`config.mk`:
```
export PLATFORM = asap7
export DESIGN_NAME = servo_ramp_ctrl_flat
export DESIGN_NICKNAME = d
export VERILOG_FILES = /design/src/rtl/servo_ramp_ctrl_if.sv /design/src/rtl/servo_ramp_ctrl.sv /design/src/flat_wrapper.sv
export SDC_FILE = /design/constraint.sdc
export NUM_CORES = 1
export LEC_CHECK = 0
export BUFFER_PORTS_ARGS = -buffer_cell BUFx2_ASAP7_75t_R
export CAP_MARGIN = 20
export CORE_MARGIN = 1
export CORE_UTILIZATION = 35
export CORNER = BC
export DETAILED_ROUTE_END_ITERATION = 16
export PLACE_DENSITY = 0.55
export SLEW_MARGIN = 20
export SYNTH_ARGS = -nofsm -noshare
export SYNTH_HDL_FRONTEND = slang
export SYNTH_SLANG_ARGS = --single-unit
```
`constraint.sdc`:
```
# times in ps, capacitances in fF
create_clock -name clk -period 760 [get_ports clk]
set_input_delay 38 -clock clk [delete_from_list [all_inputs] [get_ports clk]]
set_output_delay 38 -clock clk [all_outputs]
set_load 1 [all_outputs]
```
`src/rtl/servo_ramp_ctrl_if.sv`:
```
// ---------------------------------------------------------------------------
// servo_ramp_ctrl_if
//   Command port of the servo ramp controller: a valid/ready write of one
//   target position to one channel, plus a drop indication.
//   Signals:
//     cmd_valid  master->slave  command present
//     cmd_sel    master->slave  target channel index ($clog2(NCH)+1 bits)
//     cmd_pos    master->slave  requested pulse width in ticks (unsigned)
//     cmd_ready  slave->master  slave can accept a command this clock
//     cmd_err    slave->master  1-clk pulse, command dropped (bad channel)
// ---------------------------------------------------------------------------
interface servo_ramp_ctrl_if #(
    parameter int NCH = 4,
    parameter int W   = 16
);
    localparam int SW = $clog2(NCH) + 1;

    logic          cmd_valid;
    logic [SW-1:0] cmd_sel;
    logic [W-1:0]  cmd_pos;
    logic          cmd_ready;
    logic          cmd_err;

    modport master (
        output cmd_valid, cmd_sel, cmd_pos,
        input  cmd_ready, cmd_err
    );

    modport slave (
        input  cmd_valid, cmd_sel, cmd_pos,
        output cmd_ready, cmd_err
    );
endinterface

```
`src/rtl/servo_ramp_ctrl.sv`:
```
// ---------------------------------------------------------------------------
// servo_ramp_ctrl
//   Multi-channel RC-servo pulse generator. Each channel holds a clamped
//   target width; the live width slews toward it by at most STEP ticks per
//   frame. All channels share one prescaler/frame timebase.
//   Ports:
//     clk       system clock
//     nrst      asynchronous active-low reset
//     en        1 = pulses active and ramp running; 0 = pulses low, ramp frozen
//     cmd       command port (slave modport of servo_ramp_ctrl_if)
//     pulse     per-channel servo PWM lines (registered)
//     busy      per-channel live width != target (registered)
//     frame_tc  1-clk pulse following the frame wrap
// ---------------------------------------------------------------------------
module servo_ramp_ctrl #(
    parameter int NCH      = 4,
    parameter int W        = 16,
    parameter int TICK_DIV = 269,
    parameter int PERIOD   = 1999,
    parameter int POS_MIN  = 60,
    parameter int POS_MAX  = 230,
    parameter int POS_RST  = 100,
    parameter int STEP     = 2
) (
    input  logic              clk,
    input  logic              nrst,
    input  logic              en,
    servo_ramp_ctrl_if.slave  cmd,
    output logic [NCH-1:0]    pulse,
    output logic [NCH-1:0]    busy,
    output logic              frame_tc
);
    localparam int SW = $clog2(NCH) + 1;

    localparam logic [W-1:0]  TICK_T   = W'(TICK_DIV);
    localparam logic [W-1:0]  PERIOD_T = W'(PERIOD);
    localparam logic [W-1:0]  MIN_T    = W'(POS_MIN);
    localparam logic [W-1:0]  MAX_T    = W'(POS_MAX);
    localparam logic [W-1:0]  RST_T    = W'(POS_RST);
    localparam logic [W:0]    STEP_X   = (W+1)'(STEP);
    localparam logic [SW-1:0] NCH_S    = SW'(NCH);

    localparam logic [0:0] S_IDLE  = 1'b0;
    localparam logic [0:0] S_WRITE = 1'b1;

    function automatic logic [W-1:0] clamp_pos(input logic [W-1:0] p);
        if (p < MIN_T)      clamp_pos = MIN_T;
        else if (p > MAX_T) clamp_pos = MAX_T;
        else                clamp_pos = p;
    endfunction

    // One ramp step toward tgt; the step is limited to the remaining
    // distance so the live width never overshoots.
    function automatic logic [W-1:0] ramp_step(input logic [W-1:0] cur,
                                               input logic [W-1:0] tgt);
        logic [W:0] c, t, d;
        c = {1'b0, cur};
        t = {1'b0, tgt};
        d = '0;
        ramp_step = cur;
        if (c < t) begin
            d = t - c;
            if (d > STEP_X) d = STEP_X;
            ramp_step = W'(c + d);
        end else if (c > t) begin
            d = c - t;
            if (d > STEP_X) d = STEP_X;
            ramp_step = W'(c - d);
        end
    endfunction

    logic [W-1:0]   presc_q, presc_d;
    logic [W-1:0]   frame_q, frame_d;
    logic           frame_tc_q;
    logic           tick, wrap;
    logic [0:0]     state_q, state_d;
    logic [SW-1:0]  sel_q, sel_d;
    logic [W-1:0]   pos_q, pos_d;
    logic           write_ok;
    logic [W-1:0]   cur_q [NCH];
    logic [W-1:0]   cur_d [NCH];
    logic [W-1:0]   tgt_q [NCH];
    logic [W-1:0]   tgt_d [NCH];
    logic [NCH-1:0] pulse_q, pulse_d;
    logic [NCH-1:0] busy_q, busy_d;

    // Timebase: prescaler produces tick, frame counter wraps at PERIOD.
    always_comb begin
        tick    = (presc_q == TICK_T);
        wrap    = tick && (frame_q == PERIOD_T);
        presc_d = tick ? '0 : presc_q + W'(1);
        frame_d = frame_q;
        if (wrap)      frame_d = '0;
        else if (tick) frame_d = frame_q + W'(1);
    end

    // Command FSM: IDLE latches a command, WRITE commits it for one clock.
    always_comb begin
        state_d = state_q;
        sel_d   = sel_q;
        pos_d   = pos_q;
        case (state_q)
            S_IDLE: begin
                if (cmd.cmd_valid) begin
                    sel_d   = cmd.cmd_sel;
                    pos_d   = cmd.cmd_pos;
                    state_d = S_WRITE;
                end
            end
            default: state_d = S_IDLE;
        endcase
    end

    assign write_ok      = (state_q == S_WRITE) && (sel_q < NCH_S);
    assign cmd.cmd_err   = (state_q == S_WRITE) && !(sel_q < NCH_S);
    assign cmd.cmd_ready = (state_q == S_IDLE);

    // Ramp reads tgt_q, so a write landing on the wrap clock only takes
    // effect at the following wrap. Pulse compares against cur_q, which only
    // moves at the wrap, so a frame's width is fixed once it starts.
    always_comb begin
        for (int i = 0; i < NCH; i++) begin
            tgt_d[i]   = (write_ok && (sel_q == SW'(i))) ? clamp_pos(pos_q) : tgt_q[i];
            cur_d[i]   = (wrap && en) ? ramp_step(cur_q[i], tgt_q[i]) : cur_q[i];
            pulse_d[i] = en && (frame_q < cur_q[i]);
            busy_d[i]  = (cur_q[i] != tgt_q[i]);
        end
    end

    always_ff @(posedge clk or negedge nrst) begin
        if (!nrst) begin
            presc_q    <= '0;
            frame_q    <= '0;
            frame_tc_q <= 1'b0;
            state_q    <= S_IDLE;
            pulse_q    <= '0;
            busy_q     <= '0;
            for (int i = 0; i < NCH; i++) begin
                cur_q[i] <= RST_T;
                tgt_q[i] <= RST_T;
            end
        end else begin
            presc_q    <= presc_d;
            frame_q    <= frame_d;
            frame_tc_q <= wrap;
            state_q    <= state_d;
            pulse_q    <= pulse_d;
            busy_q     <= busy_d;
            for (int i = 0; i < NCH; i++) begin
                cur_q[i] <= cur_d[i];
                tgt_q[i] <= tgt_d[i];
            end
        end
    end

    // Command holding registers carry data only and need no reset.
    always_ff @(posedge clk) begin
        sel_q <= sel_d;
        pos_q <= pos_d;
    end

    assign pulse    = pulse_q;
    assign busy     = busy_q;
    assign frame_tc = frame_tc_q;

endmodule

```
`src/flat_wrapper.sv`:
```
// flat-port wrapper written by rule: the top's interface ports become plain ports
module servo_ramp_ctrl_flat 
#(
    parameter int NCH      = 4,
    parameter int W        = 16,
    parameter int TICK_DIV = 269,
    parameter int PERIOD   = 1999,
    parameter int POS_MIN  = 60,
    parameter int POS_MAX  = 230,
    parameter int POS_RST  = 100,
    parameter int STEP     = 2
)
  (clk, nrst, en, pulse, busy, frame_tc, cmd_cmd_valid, cmd_cmd_sel, cmd_cmd_pos, cmd_cmd_ready, cmd_cmd_err);
  servo_ramp_ctrl_if #(.NCH(NCH), .W(W)) cmd_i ();
  input  logic clk;
  input  logic nrst;
  input  logic en;
  output logic [NCH-1:0] pulse;
  output logic [NCH-1:0] busy;
  output logic frame_tc;
  input wire logic [$bits(cmd_i.cmd_valid)-1:0] cmd_cmd_valid;
  input wire logic [$bits(cmd_i.cmd_sel)-1:0] cmd_cmd_sel;
  input wire logic [$bits(cmd_i.cmd_pos)-1:0] cmd_cmd_pos;
  output wire logic [$bits(cmd_i.cmd_ready)-1:0] cmd_cmd_ready;
  output wire logic [$bits(cmd_i.cmd_err)-1:0] cmd_cmd_err;
  assign cmd_i.cmd_valid = cmd_cmd_valid;
  assign cmd_i.cmd_sel = cmd_cmd_sel;
  assign cmd_i.cmd_pos = cmd_cmd_pos;
  assign cmd_cmd_ready = cmd_i.cmd_ready;
  assign cmd_cmd_err = cmd_i.cmd_err;
  servo_ramp_ctrl #(.NCH(NCH), .W(W), .TICK_DIV(TICK_DIV), .PERIOD(PERIOD), .POS_MIN(POS_MIN), .POS_MAX(POS_MAX), .POS_RST(POS_RST), .STEP(STEP)) u_core (.clk(clk), .nrst(nrst), .en(en), .cmd(cmd_i), .pulse(pulse), .busy(busy), .frame_tc(frame_tc));
endmodule
```
==> out/metrics.yaml <==
status: "finished, final reports clean"
async_reset_ff_share_pct: 87.90
fin_crit_sh_pct: 72.92
insertion_delay_ps: 69
m3WireLength_um: 2362
avgSynthCellArea_um2: 0.1302
io_buffers: 33
dp.final_hpwl_um: 3527
endpoint_kind: "flop"
vias: 15000
rr_worst_depth: 21
synth_area_leaders: "DFFASRHQNx1, XNOR2x2, AND2x2, NAND2x1, OA21x2"
layout.cells.non_filler: 1909
synth_cells: 1574
critPathTopFamily: "compound AO/OA/AOI/OAI gates"
timing.rr.start: "u_core.cur_q[16]$_DFFE_PN0P_"
crit_slowest_cell: "DFFASRHQNx1"
p_leak_nw: 142.7
ctsLongestPathBuffers: 2
filler_cell_count: 2846
synth.most_common_cell: "INVx1"
place_congestion: 0.5729
worstPathRequired_ps: 807
ioPinCount: 34
ys_seq_area_share_pct: 28.24
postRouteAntennaNets: 0
worstHoldStart: "cmd_cmd_pos[12]"
ys.flop_type: "DFFASRHQNx1"
drive_gt1_share_pct: 36.11
r2r_end: "u_core.cur_q[28]$_DFFE_PN0P_"
min_path_type: "in -> reg"
htree_levels: 4
critPathArrivalTime_ps: 601
irDropWorstVdd_mv: 2.070
insertedDiodeCount: 0
rsz0062_at_grt: "false"
postCtsResizedCells: 0
yosys_warnings: 1
wl_m4_um: 289
setup_viol: 0
grt_max_degree: 85
clock_tree.root_cell: "BUFx8"
holdPathStages: 4
path_cells: "AND2x2 > FAx1 > OR2x2 > AO221x1 > AND4x1 > AOI221x1 > XNOR2x2 > OA211x2 > AND5x1 > OR2x2 > NAND3x1 > FAx1 > OR4x1 > AO21x1 > OA21x2 > AO21x1 > AO21x1 > OA211x2 > AND2x2 > OA211x2 > INVx1"
drt_iter0_markers: 329
overflow: 0
finClkSkew_ps: 12.23
initial_core_util_pct: 35.32
via_per_inst: 7.856
holdPathEnd: "u_core.pos_q[12]$_DFFE_PP_"
fin_crit_ps: 554.2
areaGrowthSynthToFinish_pct: 9.038
routedWlPerCell_um: 2.513
cts_made_buffers: 17
start_kind: "flop"
synth_commonest_cells: "INVx1, DFFASRHQNx1, XNOR2x2, AND2x2, NAND2x1"
die_w_um: 26.19
routed_wl_um: 4798
reg2reg_slack_ps: 206
critical_path_buf_inv_count: 1
finalPower_mw: 1.244
yosysTopAreaCell: "DFFASRHQNx1"
yosysUniqueCellTypes: 53
wl_m2_um: 2065
crit_type: "reg -> reg"
syn_area_um2: 204.9
yosysTopAreaCellShare_pct: 25.54
die_y_um: 26.19
pwr_density_cell_mw_per_mm2: 5571
drc: 0
holdWs_ps: 5.887
crit_fanout: 8
num_rows: 89
timing.setup.tns_ps: 0
drv_cap: 0
timing.slew.headroom_pct: 11.37
slew_viol_final: 0
die_area_um2: 686.1
first_pass_iters: 4
critPathMaxStageDelay_ps: 64
cts.sinks: 157
core_um2: 580.0
max_freq_mhz: 1804
worstMarginPinSlew_ps: 283.6
synth-seq-cells: 157
grt_pass1_vias: 13320
grtUsageTotal_pct: 8.544
grt_pass1_wl_um: 7356
hold_violations: 0
tritoncts: "built"
path_clk_slew_ps: 12
nets: 1750
dpl.cell_count: 1835
-- registers in the layout, indices dropped and copies added (netlist names) --
signal and flops:
u_core.pos_q 16, u_core.tgt_q 32, u_core.frame_q 16, u_core.cur_q 64, u_core.busy 4, u_core.presc_q 16, u_core.frame_tc 1, u_core.sel_q 3
u_core.state_q 1, u_core.pulse 4
-- worst max-delay path by stage --
stage	from	cells after the start	slack [ps]	end
after floorplan	u_core.tgt_q[16]$_DFFE_PN0P_	22	251	u_core.cur_q[28]$_DFFE_PN0P_
after global placement	u_core.cur_q[16]$_DFFE_PN0P_	21	226	u_core.cur_q[28]$_DFFE_PN0P_
after detailed placement	u_core.cur_q[16]$_DFFE_PN0P_	21	220	u_core.cur_q[28]$_DFFE_PN0P_
after CTS	u_core.cur_q[16]$_DFFE_PN0P_	21	210	u_core.cur_q[28]$_DFFE_PN0P_
after global routing	u_core.cur_q[16]$_DFFE_PN0P_	21	191	u_core.cur_q[28]$_DFFE_PN0P_
final	u_core.cur_q[16]$_DFFE_PN0P_	21	206	u_core.cur_q[28]$_DFFE_PN0P_
-- kinds of logic after synthesis --
| kind of cell | after synthesis | share of synthesized area (%) |
|---|---|---|
| adders and majority gates | 59 | 4.099 |
| DFF | 157 | 28.24 |
| xor gates and xnor gates | 166 | 13.02 |
| and+or+nand+nor | 555 | 25.35 |
| buffers and inverters | 248 | 6.818 |
| AOI/OAI and AO/OA | 388 | 22.45 |
| other | 1 | 0.02135 |
-- metrics by stage --
step                utilization (%)  area [µm²]  setup slack (ps)
finish                        38.51       223.4             205.8
global placement              36.51       211.8             225.8
CTS                           38.51       223.4             209.7
floorplan                         -       210.9             251.4
global route                  38.51       223.4             191.2
detailed placement            36.51       211.8             219.7
-- cell type report --
cell class | instances | area, µm² | share of cell area [%]
Tie cell | 138 | 6.036 | 2.702
Timing Repair Buffer | 77 | 5.715 | 2.559
Multi-Input combinational cell | 1168 | 133.0 | 59.54
Clock inverter | 12 | 2.245 | 1.005
Tap cell | 178 | 5.190 | 2.324
Clock buffer | 20 | 6.299 | 2.820
Sequential cell | 157 | 57.85 | 25.90
Inverter | 159 | 7.042 | 3.153
-- tightest hold or removal path: stages --
cell    delay [ps]
BUFx2           10
BUFx2           12
BUFx2           12
AO21x1          14
-- timing repair --
action / in CTS / in global routing
setup endpoints to repair: 0 / 0
endpoints found under the hold margin: 41 / 0
setup buffers: 0 / 0
hold buffers: 42 / 0
-- power breakdown --
part           switching (mW)  leakage, nW  total [mW]  internal, mW
clock                   0.168         7.54       0.423         0.256
sequential             0.0439         19.1       0.327         0.283
combinational           0.227          116       0.494         0.266
-- cell usage in the layout (no fill, tap or decap), drive strengths merged, types with 25 or more instances in the layout --
cell	synthesis	layout
AND2	119	119
AND3	69	69
AND4	59	59
AO21	99	99
AO22	30	30
BUF	89	97
DFFASRHQN	138	138
INV	159	167
MAJ	50	50
NAND2	117	117
NOR2	48	48
OA21	85	85
OA211	35	35
OAI21	27	27
OR2	27	27
OR3	46	46
OR4	26	26
TIEHI	1	138
XNOR2	141	141
XOR2	25	25
-- per-layer routing --
metal	global-route usage, %	vias up	part of all wire (%)
M1	-	5648	-
M2	20.83	8668	43
M3	17.07	625	49
M4	1.760	57	6.0
M5	1.914	0	1.7
M6	0	0	0
M7	0	-	0
Note: power is estimated with default switching activity, not from simulation.
